[config.mk]
export PLATFORM = ihp-sg13g2
export DESIGN_NAME = byte_serial_tx
export DESIGN_NICKNAME = d
export VERILOG_FILES = /design/src/rtl/byte_tx_pkg.sv /design/src/rtl/baud_tick_gen.sv /design/src/rtl/byte_serial_tx.sv
export SDC_FILE = /design/constraint.sdc
export NUM_CORES = 1
export LEC_CHECK = 0
export BUFFER_PORTS_ARGS = -buffer_cell sg13g2_buf_4
export CORE_MARGIN = 24
export CORE_UTILIZATION = 40
export DETAILED_ROUTE_END_ITERATION = 8
export GPL_TIMING_DRIVEN = 1
export PLACE_DENSITY = 0.61
export REMOVE_ABC_BUFFERS = 1
export SYNTH_ARGS = -nofsm -noshare
export SYNTH_HDL_FRONTEND = slang
export SYNTH_SLANG_ARGS = --single-unit
export TNS_END_PERCENT = 50
[constraint.sdc]
create_clock -name clk -period 1.11 [get_ports clk]
set_input_delay 0 -clock clk [delete_from_list [all_inputs] [get_ports clk]]
set_output_delay 0 -clock clk [all_outputs]
set_load 0.1 [all_outputs]
[src/rtl/byte_tx_pkg.sv]
// Shared types and constants for the byte serial transmitter.
// Holds the FSM state encoding, the line levels and a counter width helper.
package byte_tx_pkg;

  typedef enum logic [2:0] {IDLE, START, DATA, PARITY, STOP} tx_state_e;

  localparam logic IDLE_LVL  = 1'b1;
  localparam logic START_LVL = 1'b0;

  // A counter must be at least one bit wide, even when it only ever holds 0.
  function automatic int cnt_width(input int n);
    return (n > 1) ? $clog2(n) : 1;
  endfunction

endpackage

[src/rtl/baud_tick_gen.sv]
// Bit-period tick generator: tick is high on every BAUD_DIV-th clk.
// restart zeroes the count so a new frame begins on a clean bit boundary.
module baud_tick_gen #(
  parameter int BAUD_DIV = 4
) (
  input  logic clk,
  input  logic rst,
  input  logic restart,
  output logic tick
);
  import byte_tx_pkg::*;

  localparam int            CW   = cnt_width(BAUD_DIV);
  localparam logic [CW-1:0] LAST = CW'(BAUD_DIV - 1);

  logic [CW-1:0] cnt_reg;

  always_ff @(posedge clk) begin
    if (rst || restart) begin
      cnt_reg <= '0;
    end else if (cnt_reg == LAST) begin
      cnt_reg <= '0;
    end else begin
      cnt_reg <= cnt_reg + 1'b1;
    end
  end

  assign tick = (cnt_reg == LAST);

endmodule

[src/rtl/byte_serial_tx.sv]
// UART-style byte transmitter: start bit, DW data bits LSB-first, stop bit(s).
// Define BYTE_TX_PARITY_EN to insert an even-parity bit between data and stop.
module byte_serial_tx #(
  parameter int DW        = 8,
  parameter int BAUD_DIV  = 4,
  parameter int STOP_BITS = 1
) (
  input  logic          clk,
  input  logic          rst,
  input  logic [DW-1:0] din,
  input  logic          din_valid,
  output logic          din_ready,
  output logic          sout,
  output logic          busy,
  output logic          done
);
  import byte_tx_pkg::*;

  localparam int            BW        = cnt_width(DW);
  localparam logic [BW-1:0] BIT_LAST  = BW'(DW - 1);
  localparam logic [BW-1:0] STOP_LAST = BW'(STOP_BITS - 1);

  tx_state_e     state_reg, state_next;
  logic [DW-1:0] shift_reg;
  logic [BW-1:0] bit_reg;
  logic          sout_reg;
  logic          tick;
  logic          accept;
`ifdef BYTE_TX_PARITY_EN
  logic          parity_reg;
`endif

  baud_tick_gen #(.BAUD_DIV(BAUD_DIV)) u_tick (
    .clk     (clk),
    .rst     (rst),
    .restart (accept),
    .tick    (tick)
  );

  // State register and datapath; sout changes on the same edge as the state.
  always_ff @(posedge clk) begin
    if (rst) begin
      state_reg <= IDLE;
      sout_reg  <= IDLE_LVL;
      bit_reg   <= '0;
      shift_reg <= '0;
`ifdef BYTE_TX_PARITY_EN
      parity_reg <= 1'b0;
`endif
    end else begin
      state_reg <= state_next;
      case (state_reg)
        IDLE: begin
          if (accept) begin
            shift_reg <= din;
            bit_reg   <= '0;
            sout_reg  <= START_LVL;
`ifdef BYTE_TX_PARITY_EN
            parity_reg <= ^din;
`endif
          end
        end
        START: begin
          if (tick) begin
            sout_reg  <= shift_reg[0];
            shift_reg <= shift_reg >> 1;
          end
        end
        DATA: begin
          if (tick) begin
            if (bit_reg == BIT_LAST) begin
`ifdef BYTE_TX_PARITY_EN
              sout_reg <= parity_reg;
`else
              sout_reg <= IDLE_LVL;
`endif
              bit_reg  <= '0;
            end else begin
              sout_reg  <= shift_reg[0];
              shift_reg <= shift_reg >> 1;
              bit_reg   <= bit_reg + 1'b1;
            end
          end
        end
        PARITY: begin
          if (tick) begin
            sout_reg <= IDLE_LVL;
          end
        end
        STOP: begin
          // bit_reg is reused to count stop-bit periods.
          if (tick) begin
            sout_reg <= IDLE_LVL;
            bit_reg  <= (bit_reg == STOP_LAST) ? '0 : bit_reg + 1'b1;
          end
        end
        default: begin
          sout_reg <= IDLE_LVL;
        end
      endcase
    end
  end

  always_comb begin
    state_next = state_reg;
    case (state_reg)
      IDLE:   if (accept) state_next = START;
      START:  if (tick) state_next = DATA;
      DATA: begin
        if (tick && (bit_reg == BIT_LAST)) begin
`ifdef BYTE_TX_PARITY_EN
          state_next = PARITY;
`else
          state_next = STOP;
`endif
        end
      end
      PARITY: if (tick) state_next = STOP;
      STOP:   if (tick && (bit_reg == STOP_LAST)) state_next = IDLE;
      default: state_next = IDLE;
    endcase
  end

  always_comb begin
    din_ready = (state_reg == IDLE) && !rst;
    accept    = din_valid && din_ready;
    busy      = (state_reg != IDLE);
    done      = (state_reg == STOP) && tick && (bit_reg == STOP_LAST) && !rst;
  end

  assign sout = sout_reg;

endmodule
[ihp-sg13g2_excerpts/config.mk]
# Excerpt of ihp-sg13g2/config.mk
# A value set with ?= is a default, which the design's own settings replace.
export DONT_USE_CELLS += \
sg13g2_lgcp_1 \
sg13g2_sighold \
sg13g2_slgcp_1 \
sg13g2_dfrbp_2
export IO_PLACER_V ?= Metal2
export IO_PLACER_H ?= Metal3
export CORE_MARGIN ?= 17.5
export PLACE_DENSITY ?= 0.65
export MIN_ROUTING_LAYER    ?= Metal2
export MAX_ROUTING_LAYER    ?= Metal5
[ihp-sg13g2_excerpts/tech.lef]
# Excerpt of ihp-sg13g2/lef/sg13g2_tech.lef
LAYER Metal1
  TYPE ROUTING ;
  DIRECTION HORIZONTAL ;
  PITCH 0.42 ;
  WIDTH 0.16 ;
END Metal1
LAYER Metal2
  TYPE ROUTING ;
  DIRECTION VERTICAL ;
  PITCH 0.48 ;
  WIDTH 0.20 ;
END Metal2
LAYER Metal3
  TYPE ROUTING ;
  DIRECTION HORIZONTAL ;
  PITCH 0.42 ;
  WIDTH 0.20 ;
END Metal3
LAYER Metal4
  TYPE ROUTING ;
  DIRECTION VERTICAL ;
  PITCH 0.48 ;
  WIDTH 0.20 ;
END Metal4
LAYER Metal5
  TYPE ROUTING ;
  DIRECTION HORIZONTAL ;
  PITCH 0.42 ;
  WIDTH 0.20 ;
END Metal5
# Excerpt of ihp-sg13g2/lef/sg13g2_stdcell.lef
SITE CoreSite
  CLASS CORE ;
  SIZE 0.48 BY 3.78 ;
END CoreSite
[ihp-sg13g2_excerpts/setRC.tcl]
# Excerpt of ihp-sg13g2/setRC.tcl
# kohm/um and pF/um, for estimates until the routed wires are extracted.
set_layer_rc -layer Metal2 -resistance 2.53519E-03 -capacitance 1.69121E-04
set_layer_rc -layer Metal3 -resistance 1.54329E-03 -capacitance 1.82832E-04
set_layer_rc -layer Metal4 -resistance 6.31424E-04 -capacitance 1.66454E-04
set_layer_rc -layer Metal5 -resistance 6.84051E-04 -capacitance 8.57431E-05
set_wire_rc -signal -resistance 2.07259E-03 -capacitance 1.73072E-04
set_wire_rc -clock -resistance 2.48603E-03 -capacitance 1.44812E-04
[ihp-sg13g2_excerpts/cells.lib]
/* Excerpt of the cell library that the flow read, with its values unchanged. It holds, for a
   selection of cell families, the type with the most instances after synthesis (run 1). Some cells
   of the worst setup path after layout (run 1) are included. Some of that path's arcs have their
   delay table, in full. Of an arc's conditions, only those that set its delay on the path are kept.
   Other cells, attributes and tables are omitted. */
/* ihp-sg13g2/lib/sg13g2_stdcell_typ_1p20V_25C.lib */
library (sg13g2_stdcell_typ_1p20V_25C) {
  delay_model : table_lookup;
  capacitive_load_unit (1,pf);
  leakage_power_unit : "1pW";
  time_unit : "1ns";
  voltage_unit : "1V";
  input_threshold_pct_fall : 50;
  input_threshold_pct_rise : 50;
  nom_temperature : 25;
  nom_voltage : 1.2;
  output_threshold_pct_fall : 50;
  output_threshold_pct_rise : 50;
  slew_lower_threshold_pct_fall : 20;
  slew_lower_threshold_pct_rise : 20;
  slew_upper_threshold_pct_fall : 80;
  slew_upper_threshold_pct_rise : 80;
  operating_conditions (sg13g2_stdcell_typ_1p20V_25C) {
    process : 1;
    temperature : 25;
    voltage : 1.2;
  }
  lu_table_template (TIMING_DELAY_7x7ds1) {
    variable_1 : input_net_transition;
    variable_2 : total_output_net_capacitance;
  }
  cell (sg13g2_a21o_1) {
    area : 12.7008;
    pin (X) {
      direction : "output";
      function : "((A1*A2)+B1)";
      timing () {
        related_pin : "A2";
        timing_sense : positive_unate;
        timing_type : combinational;
        when : "!B1";
        cell_fall (TIMING_DELAY_7x7ds1) {
          index_1 ("0.0186, 0.0966, 0.174, 0.3294, 0.6408, 1.263, 2.5074");
          index_2 ("0.001, 0.0234, 0.039, 0.0648, 0.108, 0.18, 0.3");
          values ( \
            "0.100553, 0.165033, 0.201213, 0.259171, 0.355489, 0.515701, 0.782203", \
            "0.131804, 0.196942, 0.23306, 0.291116, 0.387456, 0.548023, 0.814058", \
            "0.153553, 0.220067, 0.256482, 0.31468, 0.411171, 0.57123, 0.837844", \
            "0.18601, 0.25557, 0.292401, 0.350942, 0.447564, 0.607951, 0.87445", \
            "0.229472, 0.306266, 0.343796, 0.40263, 0.499519, 0.660145, 0.926723", \
            "0.282862, 0.371853, 0.412092, 0.472445, 0.56862, 0.728643, 0.996356", \
            "0.351107, 0.459021, 0.503041, 0.567354, 0.664991, 0.826321, 1.09324" \
          );
        }
      }
    }
    pin (A1) {
      direction : "input";
      capacitance : 0.00271758;
    }
    pin (A2) {
      direction : "input";
      capacitance : 0.00280734;
    }
    pin (B1) {
      direction : "input";
      capacitance : 0.00263163;
    }
  }
  cell (sg13g2_a221oi_1) {
    area : 14.5152;
    cell_leakage_power : 157.856;
    pin (Y) {
      direction : "output";
      function : "!((A1*A2)+(B1*B2)+C1)";
    }
    pin (A1) {
      direction : "input";
      capacitance : 0.00296655;
    }
    pin (A2) {
      direction : "input";
      capacitance : 0.00300247;
    }
    pin (B1) {
      direction : "input";
      capacitance : 0.00292453;
    }
    pin (B2) {
      direction : "input";
      capacitance : 0.00302059;
    }
    pin (C1) {
      direction : "input";
      capacitance : 0.0028559;
    }
  }
  cell (sg13g2_buf_2) {
    area : 9.072;
    pin (X) {
      direction : "output";
      function : "A";
      timing () {
        related_pin : "A";
        timing_sense : positive_unate;
        timing_type : combinational;
        cell_fall (TIMING_DELAY_7x7ds1) {
          index_1 ("0.0186, 0.0966, 0.174, 0.3294, 0.6408, 1.263, 2.5074");
          index_2 ("0.001, 0.0468, 0.078, 0.1296, 0.216, 0.36, 0.6");
          values ( \
            "0.0610477, 0.122568, 0.157706, 0.215185, 0.311077, 0.470558, 0.736255", \
            "0.0973287, 0.160149, 0.195372, 0.252816, 0.348678, 0.508213, 0.773823", \
            "0.121182, 0.185907, 0.221283, 0.278717, 0.374545, 0.533945, 0.799671", \
            "0.154834, 0.224317, 0.259635, 0.317004, 0.4127, 0.572011, 0.837483", \
            "0.200369, 0.278554, 0.314848, 0.371552, 0.466412, 0.625818, 0.890958", \
            "0.25536, 0.348347, 0.386094, 0.442896, 0.537948, 0.696205, 0.961124", \
            "0.323575, 0.436744, 0.478766, 0.539276, 0.635419, 0.794093, 1.05872" \
          );
        }
      }
    }
    pin (A) {
      direction : "input";
      capacitance : 0.00261926;
    }
  }
  cell (sg13g2_dfrbpq_1) {
    area : 48.9888;
    cell_leakage_power : 510.516;
    pin (Q) {
      direction : "output";
      function : "IQ";
    }
    pin (CLK) {
      direction : "input";
      capacitance : 0.00276968;
    }
    pin (D) {
      direction : "input";
      capacitance : 0.00141962;
    }
    pin (RESET_B) {
      direction : "input";
      capacitance : 0.00508666;
    }
    ff (IQ,IQN) {
      clear : "RESET_B'";
      clocked_on : "CLK";
      next_state : "D";
    }
  }
  cell (sg13g2_nand3_1) {
    area : 9.072;
    cell_leakage_power : 87.1848;
    pin (Y) {
      direction : "output";
      function : "!(A*B*C)";
    }
    pin (A) {
      direction : "input";
      capacitance : 0.00287977;
    }
    pin (B) {
      direction : "input";
      capacitance : 0.00300949;
    }
    pin (C) {
      direction : "input";
      capacitance : 0.00297917;
    }
  }
  cell (sg13g2_nor2b_1) {
    area : 9.072;
    cell_leakage_power : 130.258;
    pin (Y) {
      direction : "output";
      function : "!(A+!B_N)";
    }
    pin (A) {
      direction : "input";
      capacitance : 0.00292348;
    }
    pin (B_N) {
      direction : "input";
      capacitance : 0.00226593;
    }
  }
  cell (sg13g2_o21ai_1) {
    area : 9.072;
    cell_leakage_power : 126.64;
    pin (Y) {
      direction : "output";
      function : "!((A1+A2)*B1)";
      timing () {
        related_pin : "B1";
        timing_sense : negative_unate;
        timing_type : combinational;
        when : "(!A1 * A2)";
        cell_fall (TIMING_DELAY_7x7ds1) {
          index_1 ("0.0186, 0.0966, 0.174, 0.3294, 0.6408, 1.263, 2.5074");
          index_2 ("0.001, 0.0234, 0.039, 0.0648, 0.108, 0.18, 0.3");
          values ( \
            "0.0305325, 0.125421, 0.189685, 0.295857, 0.473533, 0.769475, 1.2627", \
            "0.0513187, 0.164905, 0.230136, 0.336448, 0.514298, 0.81075, 1.30396", \
            "0.0623565, 0.198658, 0.268314, 0.376429, 0.554242, 0.850408, 1.34397", \
            "0.0764785, 0.250706, 0.332275, 0.450627, 0.633447, 0.929889, 1.42266", \
            "0.0946925, 0.325776, 0.429484, 0.57201, 0.778373, 1.08925, 1.58432", \
            "0.116567, 0.429012, 0.565673, 0.750947, 1.00547, 1.36629, 1.89842", \
            "0.139551, 0.558188, 0.747135, 0.995308, 1.33004, 1.78661, 2.42144" \
          );
        }
      }
    }
    pin (A1) {
      direction : "input";
      capacitance : 0.00337155;
    }
    pin (A2) {
      direction : "input";
      capacitance : 0.0033406;
    }
    pin (B1) {
      direction : "input";
      capacitance : 0.00320963;
    }
  }
}
# [Word-level counts from Yosys, hierarchy flattened]
# Cells that the tools add are included.
[totals] in_bits=11 reg_bits=17
[classes] n_eq_ne=15 n_reduce_logical=20 n_mux=23 add_sub_neg=2
[ops] operator="8-bit two-way mux" n=4
[ops] operator="3-bit two-way mux" n=10
[ops] operator="8-bit one-hot mux with 3 select lines" n=1
[ops] operator="3-bit one-hot mux with 5 select lines" n=1
[ops] operator="2-bit inequality test, second input constant" n=7
[ops] operator="5-bit AND reduction" n=2
[ops] operator="3-bit one-hot mux with 3 select lines" n=1
[ops] operator="3-bit nonzero test" n=3
[ops] operator="4-bit AND reduction" n=2
[ops] operator="1-bit logical AND" n=7
[ops] operator="3-bit by 2-bit equality test with 1-bit output, second input constant" n=2
[ops] operator="3-bit equality test, second input constant" n=2
[ops] operator="3-bit zero test" n=2
[ops] operator="1-bit two-way mux" n=5
[ops] operator="2-bit by 1-bit inequality test with 1-bit output, second input constant" n=2
[ops] operator="1-bit one-hot mux with 4 select lines" n=1
[ops] operator="2-bit OR reduction" n=2
[ops] operator="3-bit by 1-bit adder with 3-bit output, second input constant" n=1
[ops] operator="3-bit by 1-bit equality test with 1-bit output, second input constant" n=1
[ops] operator="2-bit by 1-bit adder with 2-bit output, second input constant" n=1
[ops] operator="2-bit equality test, second input constant" n=1
[ops] operator="1-bit zero test" n=1
[ops] operator="1-bit logical OR" n=1

# [Longest topological paths before layout]
# Gate-level depths: netlist (run 1).
[depth] word_depth=5 depth_mapped=6 depth_no_buf=4

# [Cells and area by module]
# A second synthesis (run 1) with hierarchy kept.
[hier_totals] hier_cells=140 area_unflattened_um2=2070.2
[modules_own_cells] module="byte_serial_tx" area_per_inst_um2=1916.0 seq_area_each_um2=734.8 cells_each=133 instances=1
[modules_own_cells] module="baud_tick_gen" area_per_inst_um2=154.2 seq_area_each_um2=98.0 cells_each=7 instances=1

# [Worst setup path before layout (run 1)]
# OpenSTA, ideal clock, no wires.
[synth_timing] kind="reg2out" start="register u_tick.cnt_reg[0]" end="output port done" path_stages_with_launch=4 path_buffers=0 slack_ps=-649 t_arrival_ps=1759 path_cell_list="dfrbpq_1 > nand2_1 > or3_1 > nor4_1"
[synth_between] elab_chain_len=4
[synth_lines] element="from (decl)" line="baud_tick_gen.sv:16" rtl="logic [CW-1:0] cnt_reg;"
[synth_lines] element="from (signal assigned)" line="baud_tick_gen.sv:24" rtl="cnt_reg <= cnt_reg + 1'b1;"
[synth_lines] element="2-bit equality test" line="baud_tick_gen.sv:28" rtl="assign tick = (cnt_reg == LAST);"
[synth_lines] element="1-bit logical AND (3 in a row)" line="byte_serial_tx.sv:128" rtl="done = (state_reg == STOP) && tick && (bit_reg == STOP_LAST) && !rst;"
[synth_lines] element="to (decl)" line="byte_serial_tx.sv:15" rtl="output logic done"
# Every way passes these cells.

# [Worst setup path after layout (run 1)]
[layout_timing] start="register state_reg[1]" end="register shift_reg[6]"
[layout_between] elab_chain_len=5
[layout_lines] element="from (decl)" line="byte_serial_tx.sv:23" rtl="tx_state_e state_reg, state_next;"
[layout_lines] element="from (signal assigned)" line="byte_serial_tx.sv:51" rtl="state_reg <= state_next;"
[layout_lines] element="3-bit zero test" line="byte_serial_tx.sv:52, byte_serial_tx.sv:125"
[layout_lines] element="1-bit logical AND" line="byte_serial_tx.sv:125" rtl="din_ready = (state_reg == IDLE) && !rst;"
[layout_lines] element="1-bit logical AND" line="byte_serial_tx.sv:126" rtl="accept = din_valid && din_ready;"
[layout_lines] element="2-bit by 1-bit inequality test with 1-bit output (no source line)"
[layout_lines] element="5-bit AND reduction (no source line)"
[layout_lines] element="to (signal assigned)" line="byte_serial_tx.sv:55" rtl="shift_reg <= din;"
[layout_lines] element="to (signal assigned)" line="byte_serial_tx.sv:66" rtl="shift_reg <= shift_reg >> 1;"
[layout_lines] element="to (signal assigned)" line="byte_serial_tx.sv:80" rtl="shift_reg <= shift_reg >> 1;"
[layout_lines] element="to (decl)" line="byte_serial_tx.sv:24" rtl="logic [DW-1:0] shift_reg;"
# Parallel ways exist; a longest one is shown, timed or not.
# A chain may end at the register's enable or synchronous reset.

# [The excerpt's cells in the synthesized netlist (run 1)]
[synth_cell_usage] lib_cell="dfrbpq_1" n=17 total_area_um2=832.8
[synth_cell_usage] lib_cell="nand3_1" n=12 total_area_um2=108.9
[synth_cell_usage] lib_cell="a221oi_1" n=10 total_area_um2=145.2
[synth_cell_usage] lib_cell="nor2b_1" n=10 total_area_um2=90.7
[synth_cell_usage] lib_cell="o21ai_1" n=10 total_area_um2=90.7
[synth_cell_usage] lib_cell="a21o_1" n=8 total_area_um2=101.6
[synth_cell_usage] lib_cell="buf_2" n=2 total_area_um2=18.1
[synth_cell_usage] lib_cell="types not in the excerpt (23)" n=65 total_area_um2=692.8
[synth_cell_usage] lib_cell="total" n=134 total_area_um2=2080.9

# [Cell delays on the worst setup path of the routed design (run 1)]
# Loads are pin plus wire capacitance. Wire resistance can move a delay away from a plain table lookup.
[layout_launch] kind="reg2reg" launch_clock_arrival_ns=0.1827
[layout_path_arcs] lib_cell="dfrbpq_2" pins="CLK -> Q" edges="rise -> fall" wire_delay_in_ns=0.0000 input_transition_ns=0.0385 fanout=8 output_load_pF=0.0390 arc_delay_ns=0.2278 out_arrival_ns=0.4105
[layout_path_arcs] lib_cell="buf_1" pins="A -> X" edges="fall -> fall" wire_delay_in_ns=0.0003 input_transition_ns=0.0724 fanout=2 output_load_pF=0.0094 arc_delay_ns=0.0964 out_arrival_ns=0.5072
[layout_path_arcs] lib_cell="nand3b_1" pins="A_N -> Y" edges="fall -> fall" wire_delay_in_ns=0.0001 input_transition_ns=0.0391 fanout=2 output_load_pF=0.0098 arc_delay_ns=0.1384 out_arrival_ns=0.6458
[layout_path_arcs] lib_cell="a22oi_1" pins="B1 -> Y" edges="fall -> rise" wire_delay_in_ns=0.0001 input_transition_ns=0.1085 fanout=1 output_load_pF=0.0067 arc_delay_ns=0.1261 out_arrival_ns=0.7720
[layout_path_arcs] lib_cell="o21ai_1" pins="B1 -> Y" edges="rise -> fall" wire_delay_in_ns=0.0001 input_transition_ns=0.1035 fanout=1 output_load_pF=0.0055 arc_delay_ns=0.0753 out_arrival_ns=0.8474
[layout_path_arcs] lib_cell="buf_2" pins="A -> X" edges="fall -> fall" wire_delay_in_ns=0.0000 input_transition_ns=0.0562 fanout=7 output_load_pF=0.0336 arc_delay_ns=0.1221 out_arrival_ns=0.9695
[layout_path_arcs] lib_cell="a21o_1" pins="A2 -> X" edges="fall -> fall" wire_delay_in_ns=0.0010 input_transition_ns=0.0640 fanout=1 output_load_pF=0.0063 arc_delay_ns=0.1340 out_arrival_ns=1.1046
[layout_capture] t_arrival_ns=1.1046 t_required_ns=1.1765 slack_ns=0.0718

==> out/results.ini, run 1 <==
[status]
status = finished clean

[layout]
final_core_util_pct = 55.1
multiInputGateArea_sq_um = 1090
fill_cells = 276
nets = 207
antenna_cells = 0
largest_reg_flops = 8
synthToLayoutAreaGrowth_pct = 29.8
final_cells = 197
regArea_sq_um = 836
drive_gt1_share_pct = 19.3

[synthesis]
synth_top_area_share_pct = 40.0
yosysSeqAreaShare_pct = 40.0
avgSynthCellArea_sq_um = 15.5
ys_warn_count = 1
synth_seq_cells = 17
synth_area_sq_um = 2080
yosysMostFrequentCell = dfrbpq_1
synth_common_cells = dfrbpq_1, nand3_1
syn_inst = 134
synth_cell_type_count = 30
yosys.area.top_type = dfrbpq_1
synth_flop_cell = dfrbpq_1
yosys-top-cells-area = dfrbpq_1, a221oi_1, nand3_1

[power]
p_sw_share_pct = 20.3
p_switching_uw = 291
p_clk_share_pct = 22.5
p_int_mw = 1.15
ir_drop_v = 0.00661
p_leak_nw = 153
power_frac_comb_pct = 16.3
seq_power_share_pct = 61.3
p_per_area_nw_per_um2 = 532

[routing]
vias = 1156
wl_per_cell_um = 21.4
drt_iter0_drc = 85
totalWireLength_mm = 4.22
first_pass_iters = 4
postRouteAntennaNets = 0
drc_errors = 0
wl_metal2_mm = 2.20
route.metal4.wl_um = 209
dr_wl_metal3_mm = 1.81
vias_per_cell = 5.87

[clock_network]
cts-buffers-inserted = 5
clk_pin_slew_ns = 0.04
cts-htree-levels = 2
cts.sinks = 17
insertion_delay_ns = 0.19
cts_tree = done
clock-root-buffer = buf_4
cts_max_path_buffers = 2

[hold_path]
hold_depth = 3
min_to = state_reg[0]
hold_start = din_valid
hold_path.class = primary input to register

[worst_setup_path]
critPathKind = register to register
slowest_delay_ns = 0.23
r2r_slack_ns = 0.07
cp-end-kind = register
cp_max_fo = 8
cp_cell_sequence = buf_1, nand3b_1, a22oi_1, o21ai_1, buf_2, a21o_1
rr_startpoint = state_reg[1]
worst_ep_arrival_time_ns = 1.10
slowest_stage = dfrbpq_2
r2r_end = shift_reg[6]
startpoint_type = register
path_delay_family = compound AO/OA/AOI/OAI gates
worstRegToRegCells = 6
cp_data_required_time_ns = 1.18
path_buf_inv = 2

[placement]
io_buffers = 14
dp.cells = 181
hpwl_mm = 3.20
gp_congestion = 0.489

[timing]
tightest_slew_ns = 0.176
finalHoldViolations = 0
finalSetupViolations = 0
drv_fanout = 0
drv_slew = 0
rsz0062_at_grt = yes
fin_skew_ns = 0.00701
timing.fmax_mhz = 963
min_period_over_period_pct = 93.5
max_slew_margin_pct = 93.0
fin_crit_ns = 1.04

[floorplan]
n_tap_cell = 0
fp.dieArea_sq_um = 14400
ios = 15
fp.dieH_um = 120
initial_core_util_pct = 42.5
core_sq_um = 4900
rows = 18
die_w_um = 120

[global_routing]
grt_first_pass_wirelength_mm = 6.75
grt_max_degree = 9
grt_pass1_vias = 1146
grt.total_usage_pct = 4.21
grt-ovfl-total = 0
antenna_found_initial = 0

[run]
max-cap-violations = 0

## worst max-delay path by stage
stage	startpoint	to	slack [ns]	depth (start not counted)
after CTS	state_reg[0]	din_ready	-0.002	6
final	state_reg[1]	shift_reg[6]	0.07	6
after global placement	state_reg[1]	shift_reg[0]	-0.03	3
after floorplan	state_reg[2]	done	-0.68	2
after global routing	state_reg[1]	bit_reg[2]	-0.02	5
after detailed placement	state_reg[1]	shift_reg[7]	-0.05	3
## what timing repair did
| item | 4_1_cts | 5_1_grt |
|---|---|---|
| gates resized for setup | 8 | 5 |
| endpoints found under the hold margin | 2 | 0 |
| endpoints found under the setup margin | 10 | 10 |
| pin swaps | 3 | 2 |
| hold buffers | 1 | 0 |
| setup buffers | 2 | 5 |
## kinds of logic (layout without fill, tap and decap cells)
group	Yosys count	count (layout)	synth area share, %
AOI/OAI and AO/OA	45	45	24.2
DFF	17	17	40.0
and+or+nand+nor	52	52	22.6
buffers and inverters	13	60	8.28
muxes	2	2	1.74
other	1	17	0.349
xor gates and xnor gates	4	4	2.79
## worst reg2reg max path, delay by kind of cell (launching register included)
| kind | cells | stage delay [ns] |
|---|---|---|
| AOI/OAI and AO/OA | 3 | 0.35 |
| buffers and inverters | 2 | 0.22 |
| DFF | 1 | 0.23 |
| and+or+nand+nor | 1 | 0.14 |
## area by class of cell
type	instances	area share, %
clock buffer	5	2.69
clock inverter	3	0.604
inverter	6	1.28
multi-input combinational	103	40.5
sequential	17	31.0
tie	17	4.57
timing repair buffer	46	19.4
## per-layer routing
layer	vias up	GRT usage (%)	share of wire [%]
Metal1	614	-	-
Metal2	493	11.0	52
Metal5	-	0	0
Metal3	49	6.38	43
Metal4	0	0	5.0
## cell usage in the layout, fill, tap and decap left out, drive strengths merged, types with 3 or more instances in the layout
cell type,n
buf,50
tiehi,17
dfrbpq,17
nand3,12
nor2b,11
a221oi,10
a21oi,10
o21ai,10
inv,9
a21o,8
a22oi,7
nor2,7
nor3,5
nand2,5
nand2b,3
## stage by stage
step | cell area, sq um | setup TNS (ns) | power, mW | hold WS, ns | setup slack (ns)
final | 2700 | 0 | 1.44 | 0.0290 | 0.0719
after global routing | 2700 | -0.0409 | 1.50 | 0.0126 | -0.0152
after CTS | 2610 | -0.00206 | 1.43 | 0.0177 | -0.00206
after detailed placement | 2440 | -0.376 | 1.09 | 0.172 | -0.0506
after global placement | 2440 | -0.0931 | 1.08 | 0.174 | -0.0308
after floorplan | 2060 | -1.12 | 1.01 | 0.0527 | -0.683
## power by group through the flow
stage / clock network, mW / logic, mW / registers, mW
2_1_floorplan: 0 / 0.110 / 0.903
3_3_place_gp: 0 / 0.196 / 0.888
3_5_place_dp: 0 / 0.199 / 0.889
4_1_cts: 0.337 / 0.213 / 0.880
5_1_grt: 0.365 / 0.251 / 0.883
6_report: 0.323 / 0.234 / 0.881
No activity file was read; power rests on OpenSTA's default activity.
==> run 2: changes to the inputs <==
Settings changed: SETUP_SLACK_MARGIN set to 0.3.
==> out/results.ini, run 2 (synthesis results as in run 1) <==
[status]
status = finished clean

[floorplan]
fp.dieH_um = 120  ; unchanged
n_tap_cell = 0  ; unchanged
ios = 15  ; unchanged
rows = 18  ; unchanged
die_w_um = 120  ; unchanged
initial_core_util_pct = 42.5  ; unchanged
core_sq_um = 4900  ; unchanged
fp.dieArea_sq_um = 14400  ; unchanged

[routing]
top_layer = Metal4
wl_per_cell_um = 23.0  ; +7.2%
first_pass_iters = 4  ; unchanged
totalWireLength_mm = 5.03  ; +19%
vias = 1320  ; +14%
vias_per_cell = 6.03  ; +2.7%
wl_metal2_mm = 2.57  ; +17%
drt_iter0_drc = 150  ; +76%
dr_wl_metal3_mm = 1.96  ; +8.3%
drc_errors = 0  ; unchanged
postRouteAntennaNets = 0  ; unchanged
route.metal4.wl_um = 495  ; +140%

[power]
p_per_area_nw_per_um2 = 500  ; -6.0%
ir_drop_v = 0.00678  ; +2.6%
power_mw = 1.48  ; +2.9%
p_leak_nw = 141  ; -7.8%

[worst_setup_path]
startpoint_type = register
critPathKind = register to register
rr_startpoint = state_reg[0]
worstRegToRegCells = 6  ; unchanged
endpoint = shift_reg[5]
r2r_slack_ns = 0.06  ; about the same
cp_data_required_time_ns = 1.18  ; about the same
r2r_end = shift_reg[5]
cp_max_fo = 8  ; unchanged
cp-end-kind = register
startpoint = state_reg[0]
worst_ep_arrival_time_ns = 1.12  ; +0.02 ns

[timing]
drv_fanout = 0  ; unchanged
finalSetupViolations = 0  ; unchanged
finalHoldViolations = 0  ; unchanged
layout_setup_ws_ns = 0.0593  ; -0.0126 ns
whs_ns = 0.0269  ; -0.00207 ns
tightest_slew_ns = 0.155  ; -0.0215 ns
fin_skew_ns = 0.00757  ; +0.000551 ns
max_slew_margin_pct = 93.8  ; +0.86 points
rsz0062_at_grt = yes
timing.fmax_mhz = 952  ; -1.2%
drv_slew = 0  ; unchanged
fin_crit_ns = 1.05  ; +0.0126 ns
min_period_over_period_pct = 94.7  ; +1.1 points
setup-tns-final_ns = 0  ; unchanged

[clock_network]
cts-htree-levels = 2  ; unchanged
insertion_delay_ns = 0.19  ; about the same
cts_max_path_buffers = 2  ; unchanged
cts-buffers-inserted = 5  ; unchanged
cts_tree = done
clock-root-buffer = buf_4
cts.sinks = 17  ; unchanged
clk_pin_slew_ns = 0.04  ; about the same

[placement]
hpwl_mm = 3.20  ; unchanged
gp_congestion = 0.489  ; unchanged
io_buffers = 14  ; unchanged
dp_slack_ns = -0.0506  ; unchanged

[run]
max-cap-violations = 0  ; unchanged

[layout]
final_core_util_pct = 60.4  ; +5.3 points
final_common_cell = buf_1
largest_reg_flops = 8  ; unchanged
layout_common_cells = buf_1, buf_4, tiehi, buf_2
antenna_cells = 0  ; unchanged
nets = 229  ; +11%
synthToLayoutAreaGrowth_pct = 42.2
drive_gt1_share_pct = 26.5  ; +7.2 points

[global_routing]
grt.total_usage_pct = 4.65  ; +0.45 points
grt_pass1_vias = 1215  ; +6.0%
grt_max_degree = 9  ; unchanged
grt-ovfl-total = 0  ; unchanged
antenna_found_initial = 0  ; unchanged
grt_first_pass_wirelength_mm = 7.39  ; +9.4%

[hold_path]
hold_path.class = primary input to register

==> run 2: cell types whose count changed in the layout (fill, tap and decap cells not counted), sizes merged <==
cell / previous run / this run
buf: 50 / 72
==> run 2: worst min-delay path by stage <==
| stage | from | to | slack (ns) | depth (start not counted) |
|---|---|---|---|---|
| 2_1_floorplan | rst | state_reg[2] | 0.05 | 1 |
| 3_3_place_gp | rst | bit_reg[2] | 0.17 | 2 |
| 3_5_place_dp | rst | bit_reg[2] | 0.17 | 2 |
| 4_1_cts | din_valid | state_reg[0] | 0.02 | 3 |
| 5_1_grt | din_valid | state_reg[0] | 0.005 | 3 |
| 6_report | din_valid | state_reg[0] | 0.03 | 3 |
==> run 2: timing repair <==
item | 4_1_cts | 5_1_grt
gates resized for setup | 20 | 15
setup endpoints to repair | 20 | 20
setup buffers | 16 | 13
pin swaps | 14 | 16
hold buffers | 1 | 0
hold endpoints to repair | 2 | 0
==> run 2: final cells by class <==
type	count	area [sq um]
Clock buffer	5	72.6
Timing Repair Buffer	68	749
Tie cell	17	123
Inverter	6	34.5
Clock inverter	3	16.3
Multi-Input combinational cell	103	1120
Fill cell	264	1940
Sequential cell	17	842
==> run 2: critical path: stages, from the launching register on <==
cell and delay [ns]:
dfrbpq_2 0.22, buf_4 0.13, nor2b_1 0.13, a22oi_1 0.10, o21ai_1 0.07, buf_2 0.15, a21o_1 0.12
==> run 2: per-layer routing <==
layer,up-vias,global-route usage (%)
Metal5,-,0
Metal3,76,6.43
Metal1,657,-
Metal4,0,0.330
Metal2,587,12.6
==> run 2: power by group <==
part	switching, mW	total (mW)	internal (mW)
registers	0.0144	0.884	0.870
logic	0.139	0.264	0.124
clock network	0.158	0.332	0.174
==> run 2: per-stage QoR <==
stage,instances,area [sq um]
after global routing,219,2960
final,219,2960
after detailed placement,181,2440
after global placement,181,2440
after CTS,206,2780
after floorplan,143,2060
==> run 3: changes to the inputs <==
Settings changed: RECOVER_POWER set to 100.
==> out/results.ini, run 3 (synthesis results as in run 1) <==
[status]
status = finished clean

[layout]
regArea_sq_um = 842  ; unchanged
final_cells = 219  ; unchanged
layout_common_cells = buf_1, buf_4, tiehi
nets = 229  ; unchanged
final_common_cell = buf_1
final_core_util_pct = 59.7  ; -0.70 points
fill_cells = 270  ; +2.3%
antenna_cells = 0  ; unchanged
multiInputGateArea_sq_um = 1110  ; -0.81%
synthToLayoutAreaGrowth_pct = 40.5
largest_reg_flops = 8  ; unchanged
drive_gt1_share_pct = 24.2  ; -2.3 points

[worst_setup_path]
critPathKind = register to register
r2r_slack_ns = 0.04  ; -0.02 ns
rr_startpoint = bit_reg[1]
worstRegToRegCells = 6  ; unchanged
startpoint_type = register
cp_max_fo = 7  ; -1
startpoint = bit_reg[1]
r2r_end = shift_reg[5]
cp_data_required_time_ns = 1.18  ; about the same
cp-end-kind = register
worst_ep_arrival_time_ns = 1.14  ; +0.02 ns

[timing]
finalHoldViolations = 0  ; unchanged
finalSetupViolations = 0  ; unchanged
drv_fanout = 0  ; unchanged
max_slew_margin_pct = 83.3  ; -11 points
fin_skew_ns = 0.00697  ; -0.000597 ns
whs_ns = 0.0241  ; -0.00288 ns
min_period_over_period_pct = 96.5  ; +1.9 points
fin_crit_ns = 1.07  ; +0.0207 ns
timing.fmax_mhz = 933  ; -1.9%
drv_slew = 0  ; unchanged
tightest_slew_ns = 0.419  ; +0.265 ns
rsz0062_at_grt = yes

[clock_network]
insertion_delay_ns = 0.19  ; about the same
cts.sinks = 17  ; unchanged
clock-root-buffer = buf_4
cts_tree = done
clk_pin_slew_ns = 0.04  ; about the same
cts-htree-levels = 2  ; unchanged
cts-buffers-inserted = 5  ; unchanged
cts_max_path_buffers = 2  ; unchanged

[floorplan]
fp.dieH_um = 120  ; unchanged
initial_core_util_pct = 42.5  ; unchanged
die_w_um = 120  ; unchanged
core_sq_um = 4900  ; unchanged
n_tap_cell = 0  ; unchanged
ios = 15  ; unchanged
rows = 18  ; unchanged
fp.dieArea_sq_um = 14400  ; unchanged

[routing]
drt_iter0_drc = 145  ; -3.3%
drc_errors = 0  ; unchanged
wl_per_cell_um = 23.1  ; +0.72%
first_pass_iters = 4  ; unchanged
postRouteAntennaNets = 0  ; unchanged
vias = 1315  ; -0.38%
totalWireLength_mm = 5.06  ; +0.72%
vias_per_cell = 6.00  ; -0.38%

[power]
p_per_area_nw_per_um2 = 504  ; +0.78%
ir_drop_v = 0.00678  ; about the same
p_leak_nw = 142  ; +0.57%

[hold_path]
hold_path.class = primary input to register
hold_start = din_valid
hold_depth = 3  ; unchanged
min_to = state_reg[0]

[run]
max-cap-violations = 0  ; unchanged

[global_routing]
antenna_found_initial = 0  ; unchanged
grt_pass1_vias = 1215  ; unchanged
grt.total_usage_pct = 4.65  ; unchanged
grt_max_degree = 9  ; unchanged
grt-ovfl-total = 0  ; unchanged
grt_first_pass_wirelength_mm = 7.39  ; unchanged

[placement]
io_buffers = 14  ; unchanged
dp.cells = 181  ; unchanged
hpwl_mm = 3.20  ; unchanged
gp_congestion = 0.489  ; unchanged

[run 3: cell types whose count changed in the layout (fill, tap and decap cells not counted)]
| cell | previous run | this run |
|---|---|---|
| a21oi_1 | 7 | 8 |
| nand2_2 | 2 | 1 |
| buf_8 | 7 | 6 |
| nand2_1 | 3 | 4 |
| buf_1 | 32 | 35 |
| buf_2 | 13 | 12 |
| a21oi_2 | 3 | 2 |
| buf_4 | 20 | 19 |
[run 3: per-stage QoR]
| stage | power [mW] | setup TNS, ns | area (sq um) | setup slack (ns) |
|---|---|---|---|---|
| after detailed placement | 1.09 | -0.376 | 2440 | -0.0506 |
| final | 1.47 | 0 | 2920 | 0.0385 |
| after global routing | 1.53 | -0.0719 | 2920 | -0.0249 |
| after floorplan | 1.01 | -1.12 | 2060 | -0.683 |
| after CTS | 1.45 | 0 | 2780 | 0.0697 |
| after global placement | 1.08 | -0.0931 | 2440 | -0.0308 |
[run 3: final cells by class]
class                      count  area share (%)
multi-input combinational    103            38.0
sequential                    17            28.8
timing repair buffer          68            24.8
tie                           17            4.22
clock buffer                   5            2.48
inverter                       6            1.18
clock inverter                 3           0.558
[run 3: what timing repair did]
action	in CTS	in global routing
pin swaps	14	16
endpoints found under the hold margin	2	0
resized for setup	20	15
hold buffers	1	0
endpoints found under the setup margin	20	20
setup buffers	16	13
[run 3: worst max-delay path by stage]
stage               depth (start not counted)  slack, ns      endpoint
floorplan                                   2      -0.68          done
global placement                            3      -0.03  shift_reg[0]
detailed placement                          3      -0.05  shift_reg[7]
CTS                                         5       0.07          done
global route                                6      -0.02  shift_reg[5]
finish                                      6       0.04  shift_reg[5]
[run 3: routing by layer]
layer	up-vias	global-route usage (%)	routed length [um]
Metal2	581	12.6	2700
Metal1	655	-	-
Metal5	-	0	15
Metal3	75	6.43	1960
Metal4	4	0.330	385
[run 3: power by group]
part,internal (mW),switching (mW),total [mW]
registers,0.870,0.0142,0.884
clock network,0.174,0.157,0.331
logic,0.119,0.139,0.259
total,1.16,0.311,1.47
[run 3: worst max-delay path: stages (launching register included)]
cell	delay [ns]
dfrbpq_1	0.19
buf_1	0.07
nand3_1	0.15
nor2b_1	0.12
o21ai_1	0.14
buf_2	0.16
a21o_1	0.12
